==> src/rtl/hdownscale2_stage.sv <==
// 2:1 horizontal downscaler: averages adjacent 8-bit pixel pairs, two 64b input words per 64b output word.
module hdownscale2_stage #(
  parameter bit          ROUND = 1'b1,
  parameter int unsigned CNT_W = 32
) (
  input  logic             fclk,
  input  logic             rst_n,
  input  logic             frame_start,
  input  logic [CNT_W-1:0] frame_words,
  input  logic [63:0]      din,
  input  logic             din_valid,
  output logic             din_ready,
  output logic [63:0]      dout,
  output logic             dout_valid,
  input  logic             dout_ready,
  output logic             busy,
  output logic             frame_done
);

  localparam int unsigned PIX_W  = 8;
  localparam int unsigned HALF_W = 32;

  typedef enum logic [1:0] {
    S_IDLE  = 2'd0,
    S_RUN   = 2'd1,
    S_FLUSH = 2'd2
  } state_t;

  state_t             r_state;
  logic [CNT_W-1:0]   r_remaining;
  logic               r_half_valid;
  logic [HALF_W-1:0]  r_half;
  logic [63:0]        r_dout;
  logic               r_dout_valid;
  logic               r_frame_done;

  logic               w_out_free;
  logic               w_fire_in;
  logic               w_last;
  logic [HALF_W-1:0]  w_avg;

  // Four pair averages of one input word; 9-bit sum so 0xFF+0xFF+1 cannot overflow.
  function automatic logic [HALF_W-1:0] avg4(input logic [63:0] w);
    logic [8:0]        s;
    logic [HALF_W-1:0] r;
    r = '0;
    for (int k = 0; k < 4; k++) begin
      s = 9'(w[16*k +: PIX_W]) + 9'(w[16*k+8 +: PIX_W]) + 9'(ROUND);
      r[PIX_W*k +: PIX_W] = s[8:1];
    end
    return r;
  endfunction

  // Output register can take new data this cycle (empty or being drained).
  assign w_out_free = !r_dout_valid || dout_ready;
  assign w_fire_in  = din_valid && din_ready;
  assign w_last     = (r_remaining == CNT_W'(1));
  assign w_avg      = avg4(din);

  // First word of a pair only fills the half buffer, so it never waits on the output.
  assign din_ready  = (r_state == S_RUN) && (!r_half_valid || w_out_free);
  assign busy       = (r_state != S_IDLE);
  assign dout       = r_dout;
  assign dout_valid = r_dout_valid;
  assign frame_done = r_frame_done;

  // Frame FSM, pair assembly and registered output stage.
  always_ff @(posedge fclk or negedge rst_n) begin
    if (!rst_n) begin
      r_state      <= S_IDLE;
      r_remaining  <= '0;
      r_half_valid <= 1'b0;
      r_half       <= '0;
      r_dout       <= '0;
      r_dout_valid <= 1'b0;
      r_frame_done <= 1'b0;
    end else begin
      r_frame_done <= 1'b0;
      if (r_dout_valid && dout_ready) begin
        r_dout_valid <= 1'b0;
      end
      case (r_state)
        S_IDLE: begin
          if (frame_start) begin
            if (frame_words != '0) begin
              r_state      <= S_RUN;
              r_remaining  <= frame_words;
              r_half_valid <= 1'b0;
            end else begin
              r_frame_done <= 1'b1;
            end
          end
        end
        S_RUN: begin
          if (w_fire_in) begin
            r_remaining <= r_remaining - CNT_W'(1);
            if (r_half_valid) begin
              r_dout       <= {w_avg, r_half};
              r_dout_valid <= 1'b1;
              r_half_valid <= 1'b0;
            end else if (w_last && w_out_free) begin
              r_dout       <= {HALF_W'(0), w_avg};
              r_dout_valid <= 1'b1;
            end else begin
              // Odd tail with a stalled output parks here and is padded out in FLUSH.
              r_half       <= w_avg;
              r_half_valid <= 1'b1;
            end
            if (w_last) begin
              r_state <= S_FLUSH;
            end
          end
        end
        S_FLUSH: begin
          if (r_half_valid) begin
            if (w_out_free) begin
              r_dout       <= {HALF_W'(0), r_half};
              r_dout_valid <= 1'b1;
              r_half_valid <= 1'b0;
            end
          end else if (w_out_free) begin
            r_state      <= S_IDLE;
            r_frame_done <= 1'b1;
          end
        end
        default: begin
          r_state <= S_IDLE;
        end
      endcase
    end
  end

endmodule
==> config.mk <==
export PLATFORM = ihp-sg13g2
export DESIGN_NAME = hdownscale2_stage
export DESIGN_NICKNAME = d
export VERILOG_FILES = /design/src/rtl/hdownscale2_stage.sv
export SDC_FILE = /design/constraint.sdc
export NUM_CORES = 1
export LEC_CHECK = 0
export BUFFER_PORTS_ARGS = -buffer_cell sg13g2_buf_4
export CAP_MARGIN = 20
export CELL_PAD_IN_SITES_DETAIL_PLACEMENT = 1
export CELL_PAD_IN_SITES_GLOBAL_PLACEMENT = 1
export CORE_MARGIN = 22
export CORE_UTILIZATION = 44
export DETAILED_ROUTE_END_ITERATION = 12
export PLACE_DENSITY_LB_ADDON = 0.3
export SYNTH_ARGS = -nofsm -noshare
export SYNTH_HDL_FRONTEND = slang
export SYNTH_SLANG_ARGS = --single-unit
==> constraint.sdc <==
create_clock -name fclk -period 1.8 [get_ports fclk]
set_input_delay 0.36 -clock fclk [delete_from_list [all_inputs] [get_ports fclk]]
set_output_delay 0.36 -clock fclk [all_outputs]
set_load 0.1 [all_outputs]
==> metrics.txt, run 1 <==
Starting Density=45.0%; worst-case clock skew=0.0111 ns; CTS clk-pin slew, worst paths=0.02 ns; Final Cycle Share=96.9%; DP HPWL=30600 microns; first-pass GRT wire length=59400 microns; share of cells above drive strength 1=23.4%; final cell count without fillers=1273; CTS buffer count=49; Multi-input gate area=6980 sq um; Iteration-0 DRC Markers=435; Slew @ Worst Pin=0.506 ns; DP Area=17600 sq um; port buffer count=168; total gr overflow=0; drt drc=0; Leak=799 nW; vias in the first global route=8517; DR pass1 iterations=5; Fillers=2107; Post-Syn Area per Cell=15.0 sq um; kind of critical path=reg2reg; count leader, synth=dfrbpq_1; Final Core Density=61.9%; IO Count=169; worst hold-check path type=in2reg; # rows=47; dpl ws=-0.300 ns; status=finished, violations left; maximum fanout along the worst path=5; synth top area cells=dfrbpq_1 (45%), o21ai_1 (8.0%), nand2_1 (5.6%); Crit path required time=2.04 ns; Primary FF master, synth=dfrbpq_1; Die Span Y=225 microns; clk sinks=133; relative slew slack=79.8%; max-cap violations=0; maximum clock rate=573 MHz; top cells by count, synth=dfrbpq_1 (133), o21ai_1 (127), nand2_1 (111); CTS Buffer Depth=3; hold_ws=0.180 ns; Seq/Total Area, Yosys=45.2%; Max Slew Vio Count=0; Via Count=8074; final-report hold violation count=0; ANT cells=0; later-pin clock latency in the skew report=0.37 ns; Placer Congestion=0.556; Peak VDD IR=0.00819 V; share of the synthesized area in the top cell type=45.2%; Inst Count DP=1210; initial antenna violation count=0; final setup TNS=0 ns; failing checks=fanout limit; CP endpoint kind=flip-flop; Nets=1371; Yosys reg bits=133; Critical Path AT=1.98 ns; setup violators final=0; pins over their fanout limit=1; Post-DRT Antenna Nets=0; post-route setup slack=0.0554 ns; synthesized net count=1064; RSZ-0062 raised after global routing=yes; reg2reg path depth=11; CORE AREA=32100 sq um; FF/Latch Area=6520 sq um; Cell Pwr Density=843 nW/um^2; leading area contributor after synthesis=dfrbpq_1; WL/cell=31.0 microns; CP startpoint kind=flip-flop; Finished Cell Area=19800 sq um; Tap Cells=0; Global Route Usage Sum=10.1%; Post-Syn Instances=963; clk root buf=buf_8; H-tree Lvls=5; synthesized area=14400 sq um; vias per cell=6.34; die width=225 microns; Unique masters post-synth=31; area grow syn2layout=37.6%; largest net degree at the start of global routing=17; YS warnings=1; final WL=39500 microns; DIE AREA=50600 sq um; total design power=16.7 mW; crit path time final=1.74 ns; CTS tree=done; hold path cells=3
flip-flops by register name (all words and copies together), names as in the netlist:
signal,count
frame_done,1
r_remaining,32
r_half,32
r_half_valid,1
dout,64
r_state,2
dout_valid,1
cell usage in the layout (no fill, tap or decap), types with 2 or more instances in the layout:
master    netlist  final
nand2b_1       10     10
inv_1          73     78
nor3_1         36     35
and2_1         26     26
a221oi_1       17     17
nor2b_1         7      7
xnor2_1        43     43
nor2_1         58     58
buf_1          39    103
buf_16          0     29
nand3_1        35     35
a22oi_1        42     42
nand2_2         0     16
buf_2          17     16
buf_8           3     50
a21oi_1        53     53
o21ai_1       127    127
or2_1          13     13
or4_1           6      6
xor2_1         10     10
or3_1           6      6
nor4_2          5      8
nand2_1       111     95
a21o_1         16     14
mux2_1         20     20
dfrbpq_1      133    132
and3_1          2      2
a21o_2          0      2
nand3b_1        8      8
nor4_1         24     21
nand4_1        13     13
buf_4           8    174
worst max-delay path: stages (launching register included):
cell	delay [ns]
dfrbpq_1	0.21
nor4_1	0.23
nand4_1	0.18
nor4_2	0.16
buf_2	0.12
o21ai_1	0.09
buf_2	0.11
a21oi_2	0.10
buf_8	0.11
buf_8	0.07
nand4_1	0.13
nand3b_1	0.10
final timing paths:
check	start	to	slack (ns)
min reg2reg	dout[45]	dout[45]	0.28
min	frame_words[22]	r_remaining[22]	0.18
max	r_remaining[28]	dout[13]	0.06
max reg2reg	r_remaining[28]	dout[13]	0.06
max in group asynchronous	rst_n	dout[33]	1.02
min in group asynchronous	rst_n	dout[52]	0.21
cell families after synthesis:
| group | Yosys count | share of synthesized area (%) |
|---|---|---|
| flops | 133 | 45.2 |
| xor+xnor | 53 | 5.34 |
| simple gates | 361 | 22.2 |
| buf+inv | 140 | 7.09 |
| compound gates | 256 | 17.7 |
| mux | 20 | 2.52 |
power breakdown:
group	total [mW]	internal (mW)	switching (mW)
clock network	3.75	2.64	1.11
logic	6.51	2.25	4.26
registers	6.46	5.84	0.616
total	16.7	10.7	5.98
repair_timing:
action	4_1_cts	5_1_grt
hold endpoints to repair	0	0
setup buffers	3	6
pin swaps	2	35
hold buffers	0	0
endpoints found under the setup margin	7	89
gates resized for setup	1	58
final cells by class:
type | instances | area share (%)
clock buffer | 49 | 7.58
sequential | 133 | 32.9
timing repair buffer | 323 | 22.2
clock inverter | 5 | 0.137
multi-input combinational | 690 | 35.2
inverter | 73 | 2.00
per-layer routing:
metal / up-vias / track usage, % / wire [microns]
Metal1: 4076 / - / -
Metal2: 3828 / 26.7 / 22500
Metal3: 170 / 14.8 / 16000
Metal4: 0 / 0.226 / 1060
Metal5: - / 0 / 0
Power figures use the tool's default switching activity.
==> run 2: changes to the inputs <==
Clock period 1.8 ns to 1.75 ns, I/O delays scaled along.
==> run 2 against run 1 <==
Compared with the run above:
- the run still ends with fanout limit unresolved
- power grew 1.7%
- sequential share of layout area grew 0.57 points
- first-iteration DRC count shrank 3.2%
- sequential power grew 2%
- critical path depth shrank 1
- non-clock buffer count shrank 2
- hold slack lost 0.018 ns
- largest cell class unchanged
- clock skew grew 0.0048 ns
- maximum frequency grew 1.6%
- sequential cell count is the same
==> metrics.txt, run 2 (synthesized netlist as in run 1, its figures left out) <==
RSZ-0062 raised after global routing=yes; leading cell type in the layout, fill and taps excluded=buf_4; Nets=1369; crit path time final=1.72 ns; max FFs per register=64; Post-DRT Antenna Nets=0; dpl ws=-0.227 ns; worst-case clock skew=0.0159 ns; Clk network pwr share=22.6%; pins over their fanout limit=1; most frequent cells in the layout=buf_4 (177), dfrbpq_1 (132), o21ai_1 (127); initial antenna violation count=0; drt drc=0; clk root buf=buf_8; Leak=819 nW; DP HPWL=30300 microns; failing checks=fanout limit; hold_ws=0.162 ns; Reg power frac=38.9%; first-pass GRT wire length=59500 microns; worst hold-check path type=in2reg; Critical Path AT=1.94 ns; net switching power=6.08 mW; Placer Congestion=0.557; Peak VDD IR=0.0123 V; Die Span Y=225 microns; area grow syn2layout=35.3%; DIE AREA=50600 sq um; maximum clock rate=583 MHz; vias in the first global route=8540; Crit path required time=1.98 ns; IO Count=169; H-tree Lvls=5; DP Area=17700 sq um; final setup TNS=0 ns; CTS buffer count=49; final WL=38800 microns; CTS tree=done; Int Power=10.9 mW; port buffer count=168; die width=225 microns; setup violators final=0; status=finished, violations left; kind of critical path=reg2reg; CTS Buffer Depth=3; maximum fanout along the worst path=8; Cell Pwr Density=872 nW/um^2; ANT cells=0; Via Count=8054; CP startpoint kind=flip-flop; CTS clk-pin slew, worst paths=0.03 ns; CORE AREA=32100 sq um; Finished Cell Area=19500 sq um; vias per cell=6.34; Max Slew Vio Count=0; WL/cell=30.5 microns; Final Cycle Share=98.1%; max-cap violations=0; clk sinks=133; Starting Density=45.0%; Sw Share=35.8%; relative slew slack=80.2%; Comb pwr share=38.5%; total design power=17.0 mW; later-pin clock latency in the skew report=0.38 ns; Iteration-0 DRC Markers=421; CP endpoint kind=flip-flop; post-route setup slack=0.0334 ns; share of cells above drive strength 1=22.7%; R2R Setup Slk=0.03 ns; Global Route Usage Sum=10.0%; # rows=47; final-report hold violation count=0; total gr overflow=0; DR pass1 iterations=4; # hold bufs at CTS=0; Tap Cells=0; largest net degree at the start of global routing=17; Slew @ Worst Pin=0.496 ns
[run 2: final cells by class]
| class | instances | area (sq um) |
|---|---|---|
| Clock buffer | 49 | 1500 |
| Clock inverter | 5 | 27.2 |
| Fill cell | 2099 | 12600 |
| Inverter | 73 | 397 |
| Multi-Input combinational cell | 690 | 6950 |
| Sequential cell | 133 | 6520 |
| Timing Repair Buffer | 321 | 4110 |
[run 2: repair_timing]
| action | in CTS | in global routing |
|---|---|---|
| endpoints found under the hold margin | 0 | 0 |
| pin swaps | 1 | 31 |
| setup buffers | 1 | 3 |
| gates resized for setup | 1 | 32 |
| endpoints found under the setup margin | 7 | 54 |
[run 2: per-layer routing]
| metal | global-route usage (%) | wire (microns) |
|---|---|---|
| Metal5 | 0 | 0 |
| Metal3 | 15.0 | 16100 |
| Metal4 | 0.0954 | 875 |
| Metal2 | 26.2 | 21800 |
[run 2: stage by stage]
step                instances  utilization [%]
floorplan                 963                -
global placement         1213             55.3
detailed placement       1213             55.3
CTS                      1268             60.1
global route             1271             60.8
finish                   1271             60.8
[run 2: worst paths after layout]
kind,cells after the start,startpoint,endpoint
max,10,r_remaining[12],dout[2]
max reg2reg,10,r_remaining[12],dout[2]
min in group asynchronous,2,rst_n,r_remaining[0]
min reg2reg,2,dout[20],dout[20]
min,3,frame_start,frame_done
max in group asynchronous,3,rst_n,r_state[0]
[run 2: power by group through the flow]
stage,registers [mW],clock network (mW),logic (mW)
floorplan,8.68,0,2.08
global placement,6.58,0,6.28
detailed placement,6.60,0,6.42
CTS,6.60,3.87,6.46
global route,6.72,4.02,6.98
finish,6.61,3.85,6.54
[run 2: worst max-delay path: stages, from the launching register on]
cell	delay [ns]
dfrbpq_2	0.19
nor4_2	0.20
nand4_1	0.13
buf_2	0.12
nor4_2	0.22
o21ai_1	0.15
a21o_2	0.20
buf_8	0.10
buf_8	0.08
buf_8	0.07
o21ai_1	0.13
